This design was run with a modified .lib file in place of the original IHP SG13G2 PDK's. Gate delays, capacitances and power were changed (see the excerpt below), so these are not the results of the original IHP SG13G2. The PDK's .lef, .gds and wire RC files are unchanged.

**src/rtl/winograd_pkg.sv**
```systemverilog
// Shared types and saturating-add helper for the winograd accumulator slice.
package winograd_pkg;

  typedef enum logic [0:0] {
    StIdle,
    StAcc
  } state_e;

  // Working width for sat_add. Callers may pass any width up to SatW-2.
  localparam int unsigned SatW = 64;

  localparam int unsigned AccSizeDef = 32;
  localparam logic signed [AccSizeDef-1:0] AccMaxPos = {1'b0, {(AccSizeDef - 1){1'b1}}};
  localparam logic signed [AccSizeDef-1:0] AccMinNeg = {1'b1, {(AccSizeDef - 1){1'b0}}};

  typedef struct packed {
    logic signed [SatW-1:0] sum;
    logic                   ovf;
  } sat_t;

  // Adds two sign-extended operands and clamps the result to a signed 'width'-bit range.
  function automatic sat_t sat_add(input logic signed [SatW-1:0] base,
                                   input logic signed [SatW-1:0] inc,
                                   input int unsigned            width);
    sat_t                   r;
    logic signed [SatW-1:0] wide;
    logic signed [SatW-1:0] max_pos;
    logic signed [SatW-1:0] min_neg;
    wide    = base + inc;
    max_pos = $signed((SatW'(1) << (width - 1)) - SatW'(1));
    min_neg = ~max_pos;
    r.ovf   = 1'b1;
    if (wide > max_pos) begin
      r.sum = max_pos;
    end else if (wide < min_neg) begin
      r.sum = min_neg;
    end else begin
      r.sum = wide;
      r.ovf = 1'b0;
    end
    return r;
  endfunction

endpackage

```
**src/rtl/winograd_resolve.sv**
```systemverilog
// Register stage that collapses a redundant vector pair into one sum, with a last flag
// and valid/stall control.
module winograd_resolve #(
  parameter int unsigned IN_SIZE = 26
) (
  input  logic               clk_i,
  input  logic               rst_i,
  input  logic               accept_i,
  input  logic               stall_i,
  input  logic               last_i,
  input  logic [IN_SIZE-1:0] in_0_i,
  input  logic [IN_SIZE-1:0] in_1_i,
  output logic               valid_o,
  output logic               last_o,
  output logic [IN_SIZE:0]   sum_o
);

  logic             valid_q;
  logic             last_q;
  logic [IN_SIZE:0] sum_q;
  logic [IN_SIZE:0] sum_d;

  // One extra bit makes the carry-propagate add exact.
  always_comb begin
    sum_d = {in_0_i[IN_SIZE-1], in_0_i} + {in_1_i[IN_SIZE-1], in_1_i};
  end

  always_ff @(posedge clk_i) begin
    if (rst_i) begin
      valid_q <= 1'b0;
      last_q  <= 1'b0;
      sum_q   <= '0;
    end else if (!stall_i) begin
      valid_q <= accept_i;
      if (accept_i) begin
        last_q <= last_i;
        sum_q  <= sum_d;
      end
    end
  end

  assign valid_o = valid_q;
  assign last_o  = last_q;
  assign sum_o   = sum_q;

endmodule

```
**src/rtl/winograd_acc.sv**
```systemverilog
// Resolves the dot-product array's redundant output and accumulates variable-length
// groups into a saturated result behind a valid/ready port.
module winograd_acc
  import winograd_pkg::*;
#(
  parameter int unsigned IN_SIZE  = 26,
  parameter int unsigned ACC_SIZE = 32,
  parameter int unsigned CNT_SIZE = 16
) (
  input  logic                clk_i,
  input  logic                rst_i,
  input  logic                in_valid_i,
  output logic                in_ready_o,
  input  logic                in_last_i,
  input  logic [IN_SIZE-1:0]  in_0_i,
  input  logic [IN_SIZE-1:0]  in_1_i,
  output logic                out_valid_o,
  input  logic                out_ready_i,
  output logic [ACC_SIZE-1:0] out_data_o,
  output logic                out_ovf_o,
  output logic [CNT_SIZE-1:0] out_beats_o
);

  logic             s1_valid;
  logic             s1_last;
  logic [IN_SIZE:0] s1_sum;
  logic             stall;
  logic             accept;
  logic             fire;
  logic             load;

  state_e                state_q, state_d;
  logic [ACC_SIZE-1:0]   acc_q, acc_d;
  logic                  ovf_q, ovf_d;
  logic [CNT_SIZE-1:0]   beats_q, beats_d;

  logic [ACC_SIZE-1:0]   base_acc;
  logic                  base_ovf;
  logic [CNT_SIZE-1:0]   base_beats;
  logic signed [SatW-1:0] base_w;
  logic signed [SatW-1:0] inc_w;
  sat_t                  sat_r;

  logic                  out_valid_q;
  logic [ACC_SIZE-1:0]   out_data_q;
  logic                  out_ovf_q;
  logic [CNT_SIZE-1:0]   out_beats_q;

  // Only a last beat needs the output register, so only it can stall.
  assign stall      = s1_valid && s1_last && out_valid_q && !out_ready_i;
  assign in_ready_o = !stall;
  assign accept     = in_valid_i && in_ready_o;
  assign fire       = s1_valid && !stall;

  winograd_resolve #(
    .IN_SIZE (IN_SIZE)
  ) u_resolve (
    .clk_i    (clk_i),
    .rst_i    (rst_i),
    .accept_i (accept),
    .stall_i  (stall),
    .last_i   (in_last_i),
    .in_0_i   (in_0_i),
    .in_1_i   (in_1_i),
    .valid_o  (s1_valid),
    .last_o   (s1_last),
    .sum_o    (s1_sum)
  );

  always_comb begin
    state_d    = state_q;
    acc_d      = acc_q;
    ovf_d      = ovf_q;
    beats_d    = beats_q;
    load       = 1'b0;
    base_acc   = (state_q == StIdle) ? '0 : acc_q;
    base_ovf   = (state_q == StIdle) ? 1'b0 : ovf_q;
    base_beats = (state_q == StIdle) ? '0 : beats_q;
    base_w     = {{(SatW - ACC_SIZE){base_acc[ACC_SIZE-1]}}, base_acc};
    inc_w      = {{(SatW - IN_SIZE - 1){s1_sum[IN_SIZE]}}, s1_sum};
    sat_r      = sat_add(base_w, inc_w, ACC_SIZE);
    if (fire) begin
      acc_d   = sat_r.sum[ACC_SIZE-1:0];
      ovf_d   = base_ovf | sat_r.ovf;
      beats_d = (&base_beats) ? base_beats : base_beats + CNT_SIZE'(1);
      state_d = s1_last ? StIdle : StAcc;
      load    = s1_last;
    end
  end

  always_ff @(posedge clk_i) begin
    if (rst_i) begin
      state_q <= StIdle;
      acc_q   <= '0;
      ovf_q   <= 1'b0;
      beats_q <= '0;
    end else begin
      state_q <= state_d;
      acc_q   <= acc_d;
      ovf_q   <= ovf_d;
      beats_q <= beats_d;
    end
  end

  // A fresh result takes priority over a same-cycle handshake, so nothing is dropped.
  always_ff @(posedge clk_i) begin
    if (rst_i) begin
      out_valid_q <= 1'b0;
      out_data_q  <= '0;
      out_ovf_q   <= 1'b0;
      out_beats_q <= '0;
    end else if (load) begin
      out_valid_q <= 1'b1;
      out_data_q  <= acc_d;
      out_ovf_q   <= ovf_d;
      out_beats_q <= beats_d;
    end else if (out_ready_i) begin
      out_valid_q <= 1'b0;
    end
  end

  assign out_valid_o = out_valid_q;
  assign out_data_o  = out_data_q;
  assign out_ovf_o   = out_ovf_q;
  assign out_beats_o = out_beats_q;

endmodule

```
**config.mk**
```make
export PLATFORM = ihp-sg13g2
export DESIGN_NAME = winograd_acc
export DESIGN_NICKNAME = d
export VERILOG_FILES = /design/src/rtl/winograd_pkg.sv /design/src/rtl/winograd_resolve.sv /design/src/rtl/winograd_acc.sv
export SDC_FILE = /design/constraint.sdc
export NUM_CORES = 1
export LEC_CHECK = 0
export ABC_AREA = 1
export BUFFER_PORTS_ARGS = -buffer_cell sg13g2_buf_4
export CORE_ASPECT_RATIO = 1.25
export CORE_MARGIN = 25
export CORE_UTILIZATION = 55
export DETAILED_ROUTE_END_ITERATION = 6
export LIB_FILES = /design/modified/sg13g2_stdcell_typ_1p20V_25C.lib
export PLACE_DENSITY_LB_ADDON = 0.05
export SLEW_MARGIN = 0
export SYNTH_ARGS = -nofsm -noshare
export SYNTH_HDL_FRONTEND = slang
export SYNTH_SLANG_ARGS = --single-unit
```
**constraint.sdc**
```tcl
create_clock -name clk_i -period 7.8 [get_ports clk_i]
set_clock_uncertainty 0.15 [all_clocks]
set_input_delay 1.17 -clock clk_i [delete_from_list [all_inputs] [get_ports clk_i]]
set_output_delay 1.17 -clock clk_i [all_outputs]
set_load 0.05 [all_outputs]
```
**ihp-sg13g2_excerpts/config.mk**
```make
# Excerpt of ihp-sg13g2/config.mk
# The design's config.mk overrides what is set with ?=.
export DONT_USE_CELLS += \
sg13g2_lgcp_1 \
sg13g2_sighold \
sg13g2_slgcp_1 \
sg13g2_dfrbp_2
export IO_PLACER_V ?= Metal2
export IO_PLACER_H ?= Metal3
export MIN_ROUTING_LAYER    ?= Metal2
export MAX_ROUTING_LAYER    ?= Metal5
```
**ihp-sg13g2_excerpts/tech.lef**
```lef
# Excerpt of ihp-sg13g2/lef/sg13g2_tech.lef
LAYER Metal1
  TYPE ROUTING ;
  DIRECTION HORIZONTAL ;
  PITCH 0.42 ;
  WIDTH 0.16 ;
END Metal1
LAYER Metal2
  TYPE ROUTING ;
  DIRECTION VERTICAL ;
  PITCH 0.48 ;
  WIDTH 0.20 ;
END Metal2
LAYER Metal3
  TYPE ROUTING ;
  DIRECTION HORIZONTAL ;
  PITCH 0.42 ;
  WIDTH 0.20 ;
END Metal3
LAYER Metal4
  TYPE ROUTING ;
  DIRECTION VERTICAL ;
  PITCH 0.48 ;
  WIDTH 0.20 ;
END Metal4
LAYER Metal5
  TYPE ROUTING ;
  DIRECTION HORIZONTAL ;
  PITCH 0.42 ;
  WIDTH 0.20 ;
END Metal5
# Excerpt of ihp-sg13g2/lef/sg13g2_stdcell.lef
SITE CoreSite
  CLASS CORE ;
  SIZE 0.48 BY 3.78 ;
END CoreSite
```
**ihp-sg13g2_excerpts/setRC.tcl**
```tcl
# Excerpt of ihp-sg13g2/setRC.tcl
# Resistance in kohm and capacitance in pF, per um of wire. Final timing uses extracted values instead.
set_layer_rc -layer Metal2 -resistance 2.53519E-03 -capacitance 1.69121E-04
set_layer_rc -layer Metal3 -resistance 1.54329E-03 -capacitance 1.82832E-04
set_layer_rc -layer Metal4 -resistance 6.31424E-04 -capacitance 1.66454E-04
set_layer_rc -layer Metal5 -resistance 6.84051E-04 -capacitance 8.57431E-05
set_wire_rc -signal -resistance 2.07259E-03 -capacitance 1.73072E-04
set_wire_rc -clock -resistance 2.48603E-03 -capacitance 1.44812E-04
```
**ihp-sg13g2_excerpts/modified/cells.lib**
```liberty
/* Modified .lib (not the original IHP SG13G2 values) */
/* An excerpt, not the whole library; the values are the modified ones that the flow read. It holds,
   for a selection of cell families, the type with the most total area after synthesis of run 1.
   Some cells of the worst setup path after layout of run 1 are included. Some of that path's arcs
   have their delay table, with only the index points near the path's slews and loads. Where several
   tables fit an arc's edges, the slowest sets its delay; tables that set no delay on this path are
   left out. The other tables are samples, cut to their first index points. Everything else is left
   out. */
/* /design/modified/sg13g2_stdcell_typ_1p20V_25C.lib (modified) */
library (sg13g2_stdcell_typ_1p20V_25C) {
  delay_model : table_lookup;
  capacitive_load_unit (1,pf);
  leakage_power_unit : "1pW";
  time_unit : "1ns";
  voltage_unit : "1V";
  nom_voltage : 1.2;
  power_lut_template (POWER_7x7ds1) {
    variable_1 : input_transition_time;
    variable_2 : total_output_net_capacitance;
  }
  lu_table_template (TIMING_DELAY_7x7ds1) {
    variable_1 : input_net_transition;
    variable_2 : total_output_net_capacitance;
  }
  power_lut_template (passive_POWER_7x1ds1) {
    variable_1 : input_transition_time;
  }
  cell (sg13g2_a21o_1) {
    area : 12.7008;
    pin (X) {
      direction : "output";
      function : "((A1*A2)+B1)";
      timing () {
        related_pin : "A1";
        timing_sense : positive_unate;
        timing_type : combinational;
        when : "!B1";
        cell_rise (TIMING_DELAY_7x7ds1) {
          index_1 ("0.174, 0.3294");
          index_2 ("0.001, 0.0234, 0.039");
          values ( \
            "0.132122, 0.199026, 0.23997", \
            "0.166949, 0.235124, 0.276252" \
          );
        }
      }
    }
    pin (A1) {
      direction : "input";
      capacitance : 0.0041579;
      rise_capacitance : 0.00414627;
      fall_capacitance : 0.00416954;
    }
    pin (A2) {
      direction : "input";
      capacitance : 0.00429523;
      rise_capacitance : 0.00436263;
      fall_capacitance : 0.00422782;
    }
    pin (B1) {
      direction : "input";
      capacitance : 0.00402639;
      rise_capacitance : 0.00412482;
      fall_capacitance : 0.00392798;
    }
  }
  cell (sg13g2_a21oi_1) {
    area : 9.072;
    cell_leakage_power : 172.86;
    pin (Y) {
      direction : "output";
      function : "!((A1*A2)+B1)";
    }
    pin (A1) {
      direction : "input";
      capacitance : 0.0046113;
      rise_capacitance : 0.00456846;
      fall_capacitance : 0.00465414;
    }
    pin (A2) {
      direction : "input";
      capacitance : 0.00466572;
      rise_capacitance : 0.0047366;
      fall_capacitance : 0.00459483;
    }
    pin (B1) {
      direction : "input";
      capacitance : 0.00440378;
      rise_capacitance : 0.00451166;
      fall_capacitance : 0.00429592;
    }
  }
  cell (sg13g2_buf_1) {
    area : 7.2576;
    cell_leakage_power : 197.467;
    pin (X) {
      direction : "output";
      function : "A";
      timing () {
        related_pin : "A";
        timing_sense : positive_unate;
        timing_type : combinational;
        cell_rise (TIMING_DELAY_7x7ds1) {
          index_1 ("0.0966, 0.174, 0.3294");
          index_2 ("0.0234, 0.039, 0.0648");
          values ( \
            "0.149228, 0.192875, 0.26469", \
            "0.170779, 0.214343, 0.286279", \
            "0.202704, 0.246186, 0.317797" \
          );
        }
      }
    }
    pin (A) {
      direction : "input";
      capacitance : 0.00310084;
      rise_capacitance : 0.00314104;
      fall_capacitance : 0.00306065;
    }
  }
  cell (sg13g2_dfrbpq_1) {
    area : 48.9888;
    cell_leakage_power : 872.982;
    pin (Q) {
      direction : "output";
      function : "IQ";
      timing () {
        related_pin : "CLK";
        timing_sense : non_unate;
        timing_type : rising_edge;
        cell_rise (TIMING_DELAY_7x7ds1) {
          index_1 ("0.0186, 0.0966");
          index_2 ("0.039, 0.0648");
          values ( \
            "0.262223, 0.333375", \
            "0.300103, 0.3709" \
          );
        }
      }
    }
    pin (CLK) {
      direction : "input";
      capacitance : 0.00393295;
      rise_capacitance : 0.00421648;
      fall_capacitance : 0.00360216;
      internal_power () {
        rise_power (passive_POWER_7x1ds1) {
          index_1 ("0.0186, 0.0966");
          values ( \
            "0.00762229, 0.00735574" \
          );
        }
      }
    }
    pin (D) {
      direction : "input";
      capacitance : 0.00201586;
      rise_capacitance : 0.00200153;
      fall_capacitance : 0.0020302;
    }
    pin (RESET_B) {
      direction : "input";
      capacitance : 0.00722306;
      rise_capacitance : 0.00723716;
      fall_capacitance : 0.0072113;
    }
    ff (IQ,IQN) {
      clear : "RESET_B'";
      clocked_on : "CLK";
      next_state : "D";
    }
  }
  cell (sg13g2_inv_1) {
    area : 5.4432;
    cell_leakage_power : 98.285;
    pin (Y) {
      direction : "output";
      function : "!(A)";
      timing () {
        related_pin : "A";
        timing_sense : negative_unate;
        timing_type : combinational;
        cell_rise (TIMING_DELAY_7x7ds1) {
          index_1 ("0.0186, 0.0966");
          index_2 ("0.001, 0.0234");
          values ( \
            "0.0277623, 0.114611", \
            "0.0537751, 0.171962" \
          );
        }
      }
      internal_power () {
        related_pin : "A";
        rise_power (POWER_7x7ds1) {
          index_1 ("0.0186, 0.0966");
          index_2 ("0.001, 0.0234");
          values ( \
            "0.000895838, 0.00115199", \
            "0.000895573, 0.0010094" \
          );
        }
      }
    }
    pin (A) {
      direction : "input";
      capacitance : 0.00367034;
      rise_capacitance : 0.00373658;
      fall_capacitance : 0.00360411;
    }
  }
  cell (sg13g2_nand2_1) {
    area : 7.2576;
    cell_leakage_power : 110.494;
    pin (Y) {
      direction : "output";
      function : "!(A*B)";
      timing () {
        related_pin : "A";
        timing_sense : negative_unate;
        timing_type : combinational;
        cell_fall (TIMING_DELAY_7x7ds1) {
          index_1 ("0.0186, 0.0966, 0.174, 0.3294");
          index_2 ("0.001, 0.0234, 0.039");
          values ( \
            "0.0274359, 0.112969, 0.170974", \
            "0.0481674, 0.150695, 0.209461", \
            "0.0598532, 0.18309, 0.245873", \
            "0.0758339, 0.234011, 0.307664" \
          );
        }
      }
      internal_power () {
        related_pin : "B";
        rise_power (POWER_7x7ds1) {
          index_1 ("0.0186, 0.0966");
          index_2 ("0.001, 0.0234, 0.039");
          values ( \
            "0.0013427, 0.00144426, 0.00142727", \
            "0.0012377, 0.00135056, 0.00135414" \
          );
        }
      }
    }
    pin (A) {
      direction : "input";
      capacitance : 0.00386715;
      rise_capacitance : 0.00392304;
      fall_capacitance : 0.00381125;
    }
    pin (B) {
      direction : "input";
      capacitance : 0.00399068;
      rise_capacitance : 0.00414868;
      fall_capacitance : 0.00383267;
    }
  }
  cell (sg13g2_nand2_2) {
    area : 10.8864;
    pin (Y) {
      direction : "output";
      function : "!(A*B)";
      timing () {
        related_pin : "A";
        timing_sense : negative_unate;
        timing_type : combinational;
        cell_rise (TIMING_DELAY_7x7ds1) {
          index_1 ("0.0186, 0.0966, 0.174, 0.3294");
          index_2 ("0.001, 0.0468, 0.078");
          values ( \
            "0.0186048, 0.0788907, 0.11836", \
            "0.0354644, 0.11771, 0.158549", \
            "0.0436107, 0.148296, 0.193969", \
            "0.0533769, 0.195968, 0.253501" \
          );
        }
      }
    }
    pin (A) {
      direction : "input";
      capacitance : 0.00749277;
      rise_capacitance : 0.00761685;
      fall_capacitance : 0.0073687;
    }
    pin (B) {
      direction : "input";
      capacitance : 0.00765559;
      rise_capacitance : 0.0079761;
      fall_capacitance : 0.00733509;
    }
  }
  cell (sg13g2_nand3_1) {
    area : 9.072;
    pin (Y) {
      direction : "output";
      function : "!(A*B*C)";
      timing () {
        related_pin : "A";
        timing_sense : negative_unate;
        timing_type : combinational;
        cell_fall (TIMING_DELAY_7x7ds1) {
          index_1 ("0.0186, 0.0966");
          index_2 ("0.001, 0.0234");
          values ( \
            "0.0399759, 0.164021", \
            "0.0631727, 0.197544" \
          );
        }
      }
    }
    pin (A) {
      direction : "input";
      capacitance : 0.00385889;
      rise_capacitance : 0.00390709;
      fall_capacitance : 0.00381069;
    }
    pin (B) {
      direction : "input";
      capacitance : 0.00403272;
      rise_capacitance : 0.00417398;
      fall_capacitance : 0.00389145;
    }
    pin (C) {
      direction : "input";
      capacitance : 0.00399209;
      rise_capacitance : 0.00415434;
      fall_capacitance : 0.00382984;
    }
  }
  cell (sg13g2_nor2_1) {
    area : 7.2576;
    cell_leakage_power : 116.093;
    pin (Y) {
      direction : "output";
      function : "!(A+B)";
      timing () {
        related_pin : "A";
        timing_sense : negative_unate;
        timing_type : combinational;
        cell_rise (TIMING_DELAY_7x7ds1) {
          index_1 ("0.0186, 0.0966");
          index_2 ("0.001, 0.0234, 0.039");
          values ( \
            "0.0528544, 0.217875, 0.330997", \
            "0.0826694, 0.25709, 0.370592" \
          );
        }
      }
    }
    pin (A) {
      direction : "input";
      capacitance : 0.00352719;
      rise_capacitance : 0.00349413;
      fall_capacitance : 0.00356025;
    }
    pin (B) {
      direction : "input";
      capacitance : 0.00338611;
      rise_capacitance : 0.00347161;
      fall_capacitance : 0.00330059;
    }
  }
  cell (sg13g2_o21ai_1) {
    area : 9.072;
    cell_leakage_power : 131.706;
    pin (Y) {
      direction : "output";
      function : "!((A1+A2)*B1)";
      timing () {
        related_pin : "A1";
        timing_sense : negative_unate;
        timing_type : combinational;
        cell_rise (TIMING_DELAY_7x7ds1) {
          index_1 ("0.0186, 0.0966, 0.174");
          index_2 ("0.001, 0.0234");
          values ( \
            "0.0802098, 0.268352", \
            "0.114418, 0.307238", \
            "0.136661, 0.340518" \
          );
        }
      }
    }
    pin (A1) {
      direction : "input";
      capacitance : 0.00407958;
      rise_capacitance : 0.00419166;
      fall_capacitance : 0.00396749;
    }
    pin (A2) {
      direction : "input";
      capacitance : 0.00404213;
      rise_capacitance : 0.00426832;
      fall_capacitance : 0.00381593;
    }
    pin (B1) {
      direction : "input";
      capacitance : 0.00388365;
      rise_capacitance : 0.00399254;
      fall_capacitance : 0.00377476;
    }
  }
  cell (sg13g2_or2_1) {
    area : 9.072;
    cell_leakage_power : 157.406;
    pin (X) {
      direction : "output";
      function : "(A+B)";
      timing () {
        related_pin : "A";
        timing_sense : positive_unate;
        timing_type : combinational;
        cell_rise (TIMING_DELAY_7x7ds1) {
          index_1 ("0.0186, 0.0966, 0.174");
          index_2 ("0.001, 0.0234, 0.039");
          values ( \
            "0.0445297, 0.0966494, 0.130961", \
            "0.073889, 0.126422, 0.160776", \
            "0.0928226, 0.146043, 0.180364" \
          );
        }
      }
    }
    pin (A) {
      direction : "input";
      capacitance : 0.00372781;
      rise_capacitance : 0.00371354;
      fall_capacitance : 0.00374207;
    }
    pin (B) {
      direction : "input";
      capacitance : 0.00346865;
      rise_capacitance : 0.00354693;
      fall_capacitance : 0.00339036;
    }
  }
  cell (sg13g2_tiehi) {
    area : 7.2576;
    cell_leakage_power : 84.1958;
    pin (L_HI) {
      direction : "output";
      function : "1";
    }
  }
  cell (sg13g2_xnor2_1) {
    area : 14.5152;
    cell_leakage_power : 340.842;
    pin (Y) {
      direction : "output";
      function : "!(A^B)";
      timing () {
        related_pin : "A";
        timing_sense : non_unate;
        timing_type : combinational;
        cell_rise (TIMING_DELAY_7x7ds1) {
          index_1 ("0.0186, 0.0966, 0.174");
          index_2 ("0.001, 0.0234, 0.039");
          values ( \
            "0.0674512, 0.231155, 0.34267", \
            "0.101603, 0.271043, 0.38301", \
            "0.122819, 0.305495, 0.418429" \
          );
        }
      }
    }
    pin (A) {
      direction : "input";
      capacitance : 0.00657749;
      rise_capacitance : 0.00661633;
      fall_capacitance : 0.00653866;
    }
    pin (B) {
      direction : "input";
      capacitance : 0.00595332;
      rise_capacitance : 0.00597824;
      fall_capacitance : 0.0059284;
    }
  }
}
```
Results with the modified .lib:
== Word-level counts from Yosys, hierarchy flattened ==
Cells that the tools add are included.

* Multipliers: 0
* $add $sub $neg: 3
* Equal/unequal tests: 0
* Muxes and demuxes: 15
* Reductions and logical operators: 10
* Bitwise gates (word level): 2
* Order comparisons: 2
* Divide/modulo/power cells: 0
* Shift operators: 0

{| class="wikitable"
|+ Operators with widths
! operator !! count
|-
| two-way mux 32 bit || 4
|-
| two-way mux 16 bit || 3
|-
| adder 32 x 27 -> 33 bit || 1
|-
| greater-than comparator 33 x 32 -> 1 bit, second input constant || 1
|-
| < comparator 33 x 32 -> 1 bit, second input constant || 1
|-
| adder 26 x 26 -> 27 bit || 1
|-
| adder 16 x 1 -> 16 bit, second input constant || 1
|-
| AND reduction 16 bit || 1
|-
| two-way mux 1 bit || 8
|-
| logical AND 1 bit || 5
|-
| zero test 1 bit || 2
|-
| AND reduction 2 bit || 1
|-
| nonzero test 2 bit || 1
|-
| inverter 1 bit || 1
|-
| bitwise OR 1 bit || 1
|}

* Latch bits: 0
* RAM bits: 0
* Memory bits (read-only): 0
* Logic and storage cells: 43
* Output and inout port bits: 51
* Bits of input ports: 57
* Memories kept: 0
* Register bits after elaboration: 129

== Longest topological paths before layout ==
Gate-level depths: netlist of run 1.

* Depth in word-level cells: 7
* Depth in mapped cells: 42
* Depth with buffers taken out: 42

== Modules after synthesis ==
Synthesis of run 1 repeated with hierarchy kept, for this count alone.

* Cell total of the unflattened synthesis: 1,159
* Area, all modules: 14,973.6 sq um

{| class="wikitable"
|+ Modules (own cells, without submodules)
! module !! instances !! cells an instance !! seq. area each (sq um) !! area an instance (sq um)
|-
| winograd_acc || 1 || 844 || 4,898.9 || 11,025.5
|-
| winograd_resolve || 1 || 315 || 1,420.7 || 3,948.1
|}

== Worst setup path after synthesis of run 1 ==
Ideal clock, no wire load.

* Kind: input -> register
* From: in in_1_i[0]
* To: reg u_resolve.sum_q[25] (netlist: u_resolve.sum_o[25])
* Stages on the path: 33
* Path buffers: 0
* Setup slack: 3.927 ns
* Setup time: 0.117 ns
* Arrival: 3.606 ns
* Data required time: 7.533 ns
* Cells stage by stage: nand2_1 -> o21ai_1 -> nand2_1 -> nand3_1 -> nand3_1 -> nand3_1 -> nand3_1 -> nand3_1 -> nand2_1 -> o21ai_1 -> a21oi_1 -> or2_1 -> nand3_1 -> nand2_1 -> or2_1 -> nand3_1 -> nand3_1 -> nand2b_1 -> nand3_1 -> nand2_1 -> nand2_1 -> nand2_1 -> nand2b_1 -> nand2_1 -> nand2_1 -> nand2b_1 -> nand3_1 -> nand3_1 -> nand2_1 -> nand2_1 -> nand3_1 -> nand2_1 -> inv_1

* Longest elaborated chain between the ends: 1

{| class="wikitable"
|+ RTL lines
! element !! line !! text
|-
| from (decl) || winograd_acc.sv:16 || <nowiki>input logic [IN_SIZE-1:0] in_1_i,</nowiki>
|-
| adder 26 x 26 -> 27 bit || winograd_resolve.sv:25 || <nowiki>sum_d = {in_0_i[IN_SIZE-1], in_0_i} + {in_1_i[IN_SIZE-1], in_1_i};</nowiki>
|-
| to (signal assigned) || winograd_resolve.sv:37 || <nowiki>sum_q <= sum_d;</nowiki>
|-
| to (decl) || winograd_resolve.sv:20 || <nowiki>logic [IN_SIZE:0] sum_q;</nowiki>
|}

No other way between the ends.
A chain may end at the register's enable or synchronous reset.

== Worst setup path in the final report of run 1 ==
* From: reg state_q
* To: reg out_data_q[14] (netlist: out_data_o[14])

* Longest elaborated chain between the ends: 6
* Elaborated cells on any way between the ends: 7
* Classes of those cells: 1 x add/sub; 2 x order compare; 4 x mux

{| class="wikitable"
|+ RTL lines
! element !! line !! text
|-
| from (decl) || winograd_acc.sv:32 || <nowiki>state_e state_q, state_d;</nowiki>
|-
| from (signal assigned) || winograd_acc.sv:93 || <nowiki>state_q <= StIdle;</nowiki>
|-
| from (signal assigned) || winograd_acc.sv:98 || <nowiki>state_q <= state_d;</nowiki>
|-
| two-way mux 32 bit (*) || winograd_acc.sv:76 || <nowiki>base_acc = (state_q == StIdle) ? '0 : acc_q;</nowiki>
|-
| adder 32 x 27 -> 33 bit (*) || winograd_pkg.sv:29 || <nowiki>wide = base + inc;</nowiki>
|-
| < comparator 33 x 32 -> 1 bit || winograd_pkg.sv:35 || <nowiki>end else if (wide < min_neg) begin</nowiki>
|-
| two-way mux 32 bit || winograd_pkg.sv:35 ||
|-
| two-way mux 32 bit (*) || winograd_pkg.sv:33 || <nowiki>if (wide > max_pos) begin</nowiki>
|-
| two-way mux 32 bit (*) || winograd_acc.sv:82 || <nowiki>if (fire) begin</nowiki>
|-
| to (signal assigned) || winograd_acc.sv:109 || <nowiki>out_data_q <= '0;</nowiki>
|-
| to (signal assigned) || winograd_acc.sv:114 || <nowiki>out_data_q <= acc_d;</nowiki>
|-
| to (decl) || winograd_acc.sv:45 || <nowiki>logic [ACC_SIZE-1:0] out_data_q;</nowiki>
|}

Every way passes the cells marked *; elsewhere a longest branch is shown, timed or not.

== Cells and area after synthesis of run 1, for the excerpt's cell types ==
{| class="wikitable"
|+ Cells by type
! cell type !! count !! area of all instances (sq um)
|-
| dfrbpq_1 || 129 || 6,319.6
|-
| nand2_1 || 314 || 2,278.9
|-
| nand3_1 || 114 || 1,034.2
|-
| inv_1 || 154 || 838.3
|-
| o21ai_1 || 74 || 671.3
|-
| a21oi_1 || 61 || 553.4
|-
| xnor2_1 || 27 || 391.9
|-
| buf_1 || 36 || 261.3
|-
| a21o_1 || 19 || 241.3
|-
| nor2_1 || 26 || 188.7
|-
| or2_1 || 20 || 181.4
|-
| nand2_2 || 13 || 141.5
|-
| tiehi || 1 || 7.3
|-
| other types (15) || 146 || 1,543.4
|-
| all cells || 1,134 || 14,652.5
|}

== Worst setup path after layout of run 1, arc by arc ==
With extracted wires. A load is pins plus wire; the timer also models wire resistance, so a delay can differ from the table's value at that load.

* Kind: register -> register
* Launch clock arrival: 0.4114 ns

{| class="wikitable"
|+ Arc by arc
! cell type !! timing arc !! edges !! input wire delay (ns) !! input slew (ns) !! fanout !! load capacitance (pF) !! cell delay (ns)
|-
| dfrbpq_1 || CLK to Q || rise to rise || 0.0000 || 0.0251 || 8 || 0.0394 || 0.2662
|-
| buf_1 || A to X || rise to rise || 0.0007 || 0.1633 || 8 || 0.0430 || 0.2220
|-
| buf_1 || A to X || rise to rise || 0.0004 || 0.1805 || 8 || 0.0438 || 0.2285
|-
| a21o_1 || A1 to X || rise to rise || 0.0002 || 0.1838 || 1 || 0.0047 || 0.1453
|-
| nand2_1 || A to Y || rise to fall || 0.0000 || 0.0353 || 2 || 0.0126 || 0.0782
|-
| inv_1 || A to Y || fall to rise || 0.0001 || 0.0768 || 1 || 0.0044 || 0.0639
|-
| nand2_1 || B to Y || rise to fall || 0.0000 || 0.0494 || 1 || 0.0057 || 0.0594
|-
| nand2_1 || A to Y || fall to rise || 0.0000 || 0.0460 || 2 || 0.0172 || 0.0746
|-
| nand2_2 || A to Y || rise to fall || 0.0002 || 0.0866 || 2 || 0.0122 || 0.0682
|-
| nand2_1 || A to Y || fall to rise || 0.0001 || 0.0521 || 2 || 0.0096 || 0.0544
|-
| nand3_1 || A to Y || rise to fall || 0.0001 || 0.0480 || 2 || 0.0111 || 0.1062
|-
| nand2_2 || A to Y || fall to rise || 0.0001 || 0.1035 || 3 || 0.0223 || 0.0752
|-
| [18 not listed] || - || - || - || - || - || - || -
|-
| nand2_1 || A to Y || rise to fall || 0.0001 || 0.0662 || 1 || 0.0080 || 0.0698
|-
| nand2_2 || A to Y || fall to rise || 0.0000 || 0.0567 || 2 || 0.0117 || 0.0433
|-
| nand3_1 || A to Y || rise to fall || 0.0001 || 0.0443 || 1 || 0.0079 || 0.0868
|-
| nand2_2 || A to Y || fall to rise || 0.0000 || 0.0914 || 2 || 0.0162 || 0.0611
|-
| nand2_2 || A to Y || rise to fall || 0.0001 || 0.0488 || 2 || 0.0089 || 0.0496
|-
| nand3b_1 || B to Y || fall to rise || 0.0001 || 0.0438 || 7 || 0.0387 || 0.1366
|-
| buf_1 || A to X || rise to rise || 0.0002 || 0.1576 || 8 || 0.0438 || 0.2226
|-
| buf_1 || A to X || rise to rise || 0.0012 || 0.1838 || 7 || 0.0437 || 0.2292
|-
| nand2_1 || A to Y || rise to fall || 0.0001 || 0.1834 || 1 || 0.0050 || 0.0831
|-
| nand2_1 || B to Y || fall to rise || 0.0000 || 0.0606 || 2 || 0.0095 || 0.0620
|-
| nand3_1 || A to Y || rise to fall || 0.0001 || 0.0663 || 1 || 0.0135 || 0.1270
|-
| nand2_1 || A to Y || fall to rise || 0.0003 || 0.1324 || 1 || 0.0029 || 0.0516
|}

* Arrival: 4.2797 ns
* Data required time: 7.9499 ns
* Setup slack: 3.6701 ns

Results with the modified .lib:
==> out/qor.txt, run 1 <==
Metal3 Track Usage GR: 12.6%
Buffers on Ports: 107
Power per Cell Area: 86.5 mW/mm^2
Metal4 GRT Util: 0%
Critical path's slowest cell: dfrbpq_1
Leak pwr: 845 nW
Worst-margin pin slew: 0.480 ns
Overflow after GRT: 0
Area delta synth->final: 27.5%
Slowest Stage Delay on Critical Path: 0.27 ns
Die ar.: 0.0456 mm^2
WL per Instance: 19.6 um
Fin worst setup slack: 3.67 ns
Seq/Total Area, Yosys: 43.1%
Core ar.: 0.0258 mm^2
FMAX: 242 MHz
Logic pwr share: 11.8%
Power Internal: 1.15 mW
Total Power: 1.61 mW
Tapcells inserted: 0
Crit end category: flop
Slew margin rel.: 80.9%
Synth Instances: 1,134
Clk network pwr share: 47.0%
Count of final max-slew check failures: 0
# rows: 47
WL final: 28.1 mm
Sw Ratio: 28.5%
CTS H-tree lvls: 5
Initial Utilization: 56.7%
Antenna viol nets, final: 0
Hold Startpoint: out_data_o[29]
Failing checks: max-fanout violations
Placed cells: 1,383
Final min period: 4.13 ns
CP arrival: 4.28 ns
Final non-filler cell total: 1,433
Total CTS buffers: 49
Hold Path Sink: out_data_o[29]
Crit path kind: reg -> reg
Post-place setup slack: 3.43 ns
YS warnings: 1
Switch Pwr: 460 uW
Layout Utilization: 72.3%
Final Hold Violating Endpoints: 0
CP top delay family: simple AND/OR/NAND/NOR gates
Vias in the first global route: 7,535
Global route hottest layer: Metal2
FF-to-FF path depth: 41
Num Clock Sinks: 129
Max-fanout violation count: 1
Setup TNS: 0 ns
Antenna cells: 0
Ports: 108
Most common flop cell mapped by yosys: dfrbpq_1
Largest net degree at the start of global routing: 17
Antenna violations before repair: 0
DRT iter0 DRCs: 370
Layout cell share with drive strength beyond 1: 13.5%
Post-CTS Setup Repair Bufs: 0
Die height: 232 um
Vias per cell: 5.24
HP Class: reg -> reg
Seq cells post-synth: 129
Status: complete, but fails checks
Via Count: 7,504
MaxCap Viol Count: 0
DP Area: 0.0172 mm^2
RSZ-0062 raised after global routing: no
Post_cts resized: 0
Stages on the worst setup path: 41
Total Routing Usage GR: 8.34%
Final period util: 52.9%
Fillers: 1,321
Final instance area: 0.0187 mm^2
Worst path most repeated cell: nand2_1
Metal2 Use GR: 21.7%
Max clock buf depth: 3
Worst-path clk slew: 0.03 ns
CTS tree: built
Reg-to-reg endpoint: out_data_o[14]
Post-DP HPWL: 22.1 mm
Die X: 196 um
Worst skew pair latency: 0.42 ns
Worst EP required: 7.95 ns
Netlist cell types: 28
Final setup violation count: 0
Total iterations of the first detailed-routing run: 4
R2R Setup Slk: 3.67 ns
Syn avg cell area: 12.9 um^2
Post-Synthesis Cell Area: 0.0147 mm^2
DRC violations left: 0
Root Buffer: buf_8
Crit-path max FO: 8
Crit Reg-Reg Startpoint: state_q
Final #Nets: 1,491
Gpl congestion: 0.515
First-pass GRT wire length: 45.7 mm
Worst vdd ir: 3340 uV
Flop pwr share: 41.2%
Worst hold stages: 2
Hold-fix buffers at CTS: 0
WP buf/inv: 5
Startpoint class of the critical path: flop
Hold_ws: 0.146 ns
[Yosys cell counts, types with 3 or more instances]
cell type  count  area share [%]
a21o_1        19             1.6
a21oi_1       61             3.8
a22oi_1       16             1.2
buf_1         36             1.8
buf_4          7            0.69
dfrbpq_1     129              43
inv_1        154             5.7
inv_2         11            0.54
nand2_1      314              16
nand2_2       13            0.97
nand2b_1      54             3.3
nand3_1      114             7.1
nand3b_1       3            0.26
nor2_1        26             1.3
nor2_2         9            0.67
nor2b_1        9            0.56
nor3_1        12            0.74
o21ai_1       74             4.6
or2_1         20             1.2
xnor2_1       27             2.7
xor2_1        18             1.8
[cell usage in the layout, fill, tap and decap left out]
| cell type | Yosys | layout |
|---|---|---|
| nand2_1 | 314 | 314 |
| inv_1 | 154 | 155 |
| dfrbpq_1 | 129 | 129 |
| tiehi | 1 | 129 |
| nand3_1 | 114 | 114 |
| buf_4 | 7 | 107 |
| o21ai_1 | 74 | 74 |
| a21oi_1 | 61 | 61 |
| buf_1 | 36 | 59 |
| nand2b_1 | 54 | 54 |
| buf_8 | 1 | 33 |
| xnor2_1 | 27 | 27 |
| nor2_1 | 26 | 26 |
| or2_1 | 20 | 20 |
| a21o_1 | 19 | 19 |
| xor2_1 | 18 | 18 |
| a22oi_1 | 16 | 16 |
| buf_16 | 0 | 16 |
| nand2_2 | 13 | 13 |
| nor3_1 | 12 | 12 |
| inv_2 | 11 | 11 |
| nor2b_1 | 9 | 9 |
| nor2_2 | 9 | 9 |
| nand3b_1 | 3 | 3 |
| nor3_2 | 2 | 2 |
| nor2b_2 | 1 | 1 |
| a21oi_2 | 1 | 1 |
| inv_8 | 1 | 1 |
[power by group through the flow]
stage / registers, mW / clock network, mW / logic, mW
after global placement: 0.670 / 0 / 0.185
after CTS: 0.666 / 0.768 / 0.190
after floorplan: 0.676 / 0 / 0.129
after detailed placement: 0.671 / 0 / 0.188
final: 0.666 / 0.758 / 0.191
after global routing: 0.668 / 0.800 / 0.213
[logic make-up (layout without fill, tap and decap cells)]
kind of cell,after synthesis,in the layout,share of synthesized area (%)
DFF,129,129,43.1
and+or+nand+nor,577,577,32.0
xor gates and xnor gates,45,45,4.46
AOI/OAI and AO/OA,171,171,11.3
other,1,129,0.0495
buffers and inverters,211,382,9.09
[registers in the layout (all words and copies together), names as in the netlist]
name / cells
u_resolve.sum_o: 27
ovf_q: 1
u_resolve.last_o: 1
state_q: 1
acc_q: 32
u_resolve.valid_o: 1
out_beats_o: 16
out_ovf_o: 1
out_data_o: 32
out_valid_o: 1
beats_q: 16
[final cells by class]
cell class                      count  area, um^2  area share (%)
Clock buffer                       49        1500            8.05
Inverter                          166         936            5.01
Multi-Input combinational cell    793        6990            37.4
Sequential cell                   129        6320            33.8
Clock inverter                      1        5.44          0.0291
Timing Repair Buffer              166        1980            10.6
Tie cell                          129         936            5.01
[worst max-delay path by stage]
stage,end,from
2_1_floorplan,u_resolve.sum_o[25],in_1_i[0]
3_3_place_gp,u_resolve.sum_o[25],in_1_i[0]
3_5_place_dp,u_resolve.sum_o[25],in_1_i[0]
4_1_cts,out_data_o[10],state_q
5_1_grt,out_data_o[10],state_q
6_report,out_data_o[14],state_q
[routing by layer]
layer   wire (um)  up-vias
Metal3      11600      131
Metal4        733        3
Metal2      15800     3225
Metal5         14        -
Metal1          -     4145
[worst register-to-register path, delay by kind of cell, from the launching register on]
kind | cells | stage delay, ns
buffers and inverters | 5 | 0.96
AND/OR/NAND/NOR | 35 | 2.50
AO/OA/AOI/OAI | 1 | 0.15
flip-flops | 1 | 0.27
Note: power is estimated with default switching activity, not from simulation.
==> run 2, diff against run 1 <==
Clock period 7.8 ns to 4.3 ns, I/O delays scaled along.
Results with the modified .lib:
==> run 2 against run 1 <==
  * The run still ends with max-fanout violations unresolved
  * Routed wire length is 3.2% higher
  * Largest cell class unchanged
  * Clock-buffer cell count did not move
  * Via count decreased by 0.13%
  * Core utilization grew 0.084 points
  * Flip-flop and latch count unchanged
  * Worst setup slack worse by 3.3 ns
  * Cell count up 0.21%
  * Global-route usage is 0.28 points higher
  * Critical path depth shrank 9
  * Power grew 82%
  * Critical path type unchanged
  * First-iteration DRC count increased by 13%
==> out/qor.txt, run 2 (synthesis gave the netlist of run 1 again) <==
Status: complete, but fails checks
Failing checks: max-fanout violations
Wire length on Metal4: 885 um
Total Power: 2.95 mW
Crit end category: flop
Critical path's slowest cell: buf_1
R2R Setup Slk: 0.38 ns
Worst path most repeated cell: inv_2
CP top delay family: simple AND/OR/NAND/NOR gates
Ports: 108
Die X: 196 um
Slew margin rel.: 65.4%
WL per Instance: 20.2 um
Antenna violations before repair: 0
Overflow after GRT: 0
FMAX: 255 MHz
# rows: 47
Gpl congestion: 0.508
Initial Utilization: 56.7%
Total Routing Usage GR: 8.61%
Slowest Stage Delay on Critical Path: 0.23 ns
Via Count: 7,494
Final #Nets: 1,494
Leak pwr: 842 nW
Largest net degree at the start of global routing: 17
Buffers on Ports: 107
Worst EP required: 4.44 ns
Fillers: 1,323
Total CTS buffers: 49
First-pass GRT wire length: 46.4 mm
Power per Cell Area: 158 mW/mm^2
Worst-margin pin slew: 0.868 ns
Total iterations of the first detailed-routing run: 4
Area delta synth->final: 27.6%
CTS H-tree lvls: 5
Post-DP HPWL: 22.9 mm
Num Clock Sinks: 129
Fin worst setup slack: 0.376 ns
Crit path kind: reg -> reg
Antenna cells: 0
Tapcells inserted: 0
Core ar.: 0.0258 mm^2
CTS tree: built
Post-CTS Setup Repair Bufs: 0
Worst vdd ir: 9260 uV
CP arrival: 4.07 ns
Antenna viol nets, final: 0
Layout cell share with drive strength beyond 1: 13.5%
Startpoint class of the critical path: flop
Final setup violation count: 0
Hold-fix buffers at CTS: 0
Post_cts resized: 0
HP Class: reg -> reg
Setup TNS: 0 ns
DRT iter0 DRCs: 417
Worst-path clk slew: 0.03 ns
RSZ-0062 raised after global routing: no
Vias per cell: 5.22
Crit-path max FO: 8
Most common cell after layout, fill and taps aside: nand2_1
Commonest cells after routing, fill and taps aside: 314 x nand2_1, 155 x inv_1, 129 x dfrbpq_1, 129 x tiehi, 114 x nand3_1
Final instance area: 0.0187 mm^2
WL final: 29.0 mm
Post-place setup slack: 0.451 ns
WP buf/inv: 13
Max-fanout violation count: 1
Max clock buf depth: 3
Wire length on Metal2: 16.2 mm
Final period util: 91.2%
Final Hold Violating Endpoints: 0
Wire length on Metal3: 12.0 mm
Vias in the first global route: 7,495
Count of final max-slew check failures: 0
Root Buffer: buf_8
DRC violations left: 0
Final min period: 3.92 ns
Die height: 232 um
Worst skew pair latency: 0.43 ns
DP Area: 0.0172 mm^2
MaxCap Viol Count: 0
Layout Utilization: 72.4%
Die ar.: 0.0456 mm^2
run 2: cell types whose count changed in the layout (fill, tap and decap cells not counted):
cell   delta
buf_1     +3
run 2: final timing paths:
path,to,start,cells past startpoint
max,out_beats_o[3],state_q,32
min,out_data_o[27],out_data_o[27],2
max reg2reg,out_beats_o[3],state_q,32
min reg2reg,out_data_o[27],out_data_o[27],2
run 2: cell type report:
cell class	count	area, um^2	share of cell area (%)
clock buffer	49	1500	8.04
tie	129	936	5.01
sequential	129	6320	33.8
inverter	166	936	5.01
timing repair buffer	169	2000	10.7
multi-input combinational	793	6990	37.4
clock inverter	1	5.44	0.0291
run 2: power breakdown:
part | switching [mW] | internal, mW | total, mW
logic | 0.251 | 0.0972 | 0.348
clock network | 0.568 | 0.821 | 1.39
registers | 0.0320 | 1.18 | 1.21
run 2: metrics by stage:
stage          std cells  hold WS [ns]
6_report            1436         0.147
4_1_cts             1436         0.151
3_5_place_dp        1386         0.142
5_1_grt             1436         0.163
2_1_floorplan       1262         0.143
3_3_place_gp        1386         0.139
run 2: worst min-delay path, cell delays in order, from the launching register on:
cell      delay (ns)
dfrbpq_1        0.18
nand2_1         0.04
nand2_1         0.04
run 2: routing by layer:
metal   vias up  track usage, %  part of all wire, %
Metal1     4146               -                    -
Metal2     3197            22.7                   56
Metal3      151            12.8                   41
Metal4        0          0.0385                  3.0
Metal5        -               0                    0
==> run 3, diff against run 2 <==
Settings changed: PLACE_DENSITY set to 0.77, PLACE_DENSITY_LB_ADDON 0.05 to unset.
Results with the modified .lib:
==> run 3 against run 2 <==
  * The run still ends with max-fanout violations unresolved
  * Register-to-register slack gained 0.02 ns
  * Largest power group unchanged
  * Global-route usage shrank 0.33 points
  * Sequential share of layout area is essentially flat
  * Critical path depth grew 1
  * Sequential power is essentially flat
  * Worst setup slack gained 0.015 ns
==> out/qor.txt, run 3 (synthesis gave the netlist of run 1 again) <==
Total Power: 2.94 mW
CTS tree: built
CTS H-tree lvls: 5
Max-fanout violation count: 1
Hold-fix buffers at CTS: 0
Num Clock Sinks: 129
First-pass GRT wire length: 45.1 mm
Wire length on Metal3: 11.5 mm
Post-CTS Setup Repair Bufs: 0
Commonest cells after routing, fill and taps aside: 314 x nand2_1, 155 x inv_1, 129 x dfrbpq_1, 129 x tiehi, 114 x nand3_1
Via Count: 7,570
Crit end category: flop
DRC violations left: 0
Wire length on Metal2: 15.6 mm
Die X: 196 um
Layout cell share with drive strength beyond 1: 13.6%
Total iterations of the first detailed-routing run: 7
HP Class: reg -> reg
Total Routing Usage GR: 8.28%
# rows: 47
Ports: 108
Tapcells inserted: 0
Antenna violations before repair: 0
Post-DP HPWL: 22.2 mm
Wire length on Metal4: 1.01 mm
Final min period: 3.91 ns
Critical path's slowest cell: dfrbpq_1
CP arrival: 4.04 ns
Setup TNS: 0 ns
Final period util: 90.9%
Power per Cell Area: 157 mW/mm^2
Worst-path clk slew: 0.03 ns
Die ar.: 0.0456 mm^2
Failing checks: max-fanout violations
Initial Utilization: 56.7%
Core ar.: 0.0258 mm^2
Overflow after GRT: 0
Vias in the first global route: 7,401
MaxCap Viol Count: 0
Max clock buf depth: 3
Leak pwr: 851 nW
Crit-path max FO: 8
Startpoint class of the critical path: flop
Final setup violation count: 0
Crit path kind: reg -> reg
Largest net degree at the start of global routing: 17
Worst skew pair latency: 0.42 ns
FF-to-FF path depth: 33
WL final: 28.2 mm
Die height: 232 um
Gpl congestion: 0.513
Layout Utilization: 72.4%
DRT iter0 DRCs: 392
Slew margin rel.: 80.4%
Hold_ws: 0.146 ns
Final Hold Violating Endpoints: 0
Most common cell after layout, fill and taps aside: nand2_1
Worst EP required: 4.43 ns
Worst-margin pin slew: 0.492 ns
Worst vdd ir: 4090 uV
FMAX: 256 MHz
Worst hold stages: 2
Slowest Stage Delay on Critical Path: 0.21 ns
Status: complete, but fails checks
Final #Nets: 1,496
Antenna cells: 0
RSZ-0062 raised after global routing: no
Root Buffer: buf_8
Vias per cell: 5.26
Worst path most repeated cell: inv_2
Total CTS buffers: 49
Area delta synth->final: 27.7%
WL per Instance: 19.6 um
Count of final max-slew check failures: 0
Antenna viol nets, final: 0
Buffers on Ports: 107
-- run 3: cell count changes in the layout (fill, tap and decap cells not counted) --
cell	previous run	this run
buf_2	0	2
-- run 3: final cells by class --
class,count,area (um^2)
flip-flops and latches,129,6320
clock inverters,1,5.44
multi-input cells,793,6990
tie cells,129,936
clock buffers,49,1500
inverters,166,936
repair buffers,171,2020
fillers,1301,7120
-- run 3: critical path: cells and delay by family, from the launching register on --
kind,cells,cell delay [ns]
compound gates,3,0.25
buf+inv,13,1.18
flops,1,0.21
simple gates,17,1.97
-- run 3: per-stage QoR --
step,worst slack [ns],cells,cell area [um^2]
after floorplan,0.952,1262,15600
after global placement,0.528,1388,17200
after detailed placement,0.392,1388,17200
after CTS,0.294,1438,18700
after global routing,0.0818,1438,18700
final,0.391,1438,18700
-- run 3: timing repair --
item / in CTS / in global routing
resized for setup: 0 / 2
setup endpoints to repair: 0 / 13
hold endpoints to repair: 0 / 0
-- run 3: final timing paths --
path	from	to	slack [ns]
setup / recovery	state_q	out_beats_o[3]	0.39
hold / removal	out_data_o[26]	out_data_o[26]	0.15
setup reg to reg	state_q	out_beats_o[3]	0.39
hold reg to reg	out_data_o[26]	out_data_o[26]	0.15
-- run 3: power breakdown --
group / internal [mW] / switching, mW / total [mW]
clock: 0.820 / 0.564 / 1.38
combinational: 0.0973 / 0.248 / 0.345
sequential: 1.18 / 0.0314 / 1.21
total: 2.09 / 0.843 / 2.94
-- run 3: layer usage --
layer	GRT usage, %	share of wire [%]
Metal2	21.8	55
Metal5	0	0.096
Metal3	12.4	41
Metal4	0.00962	3.6
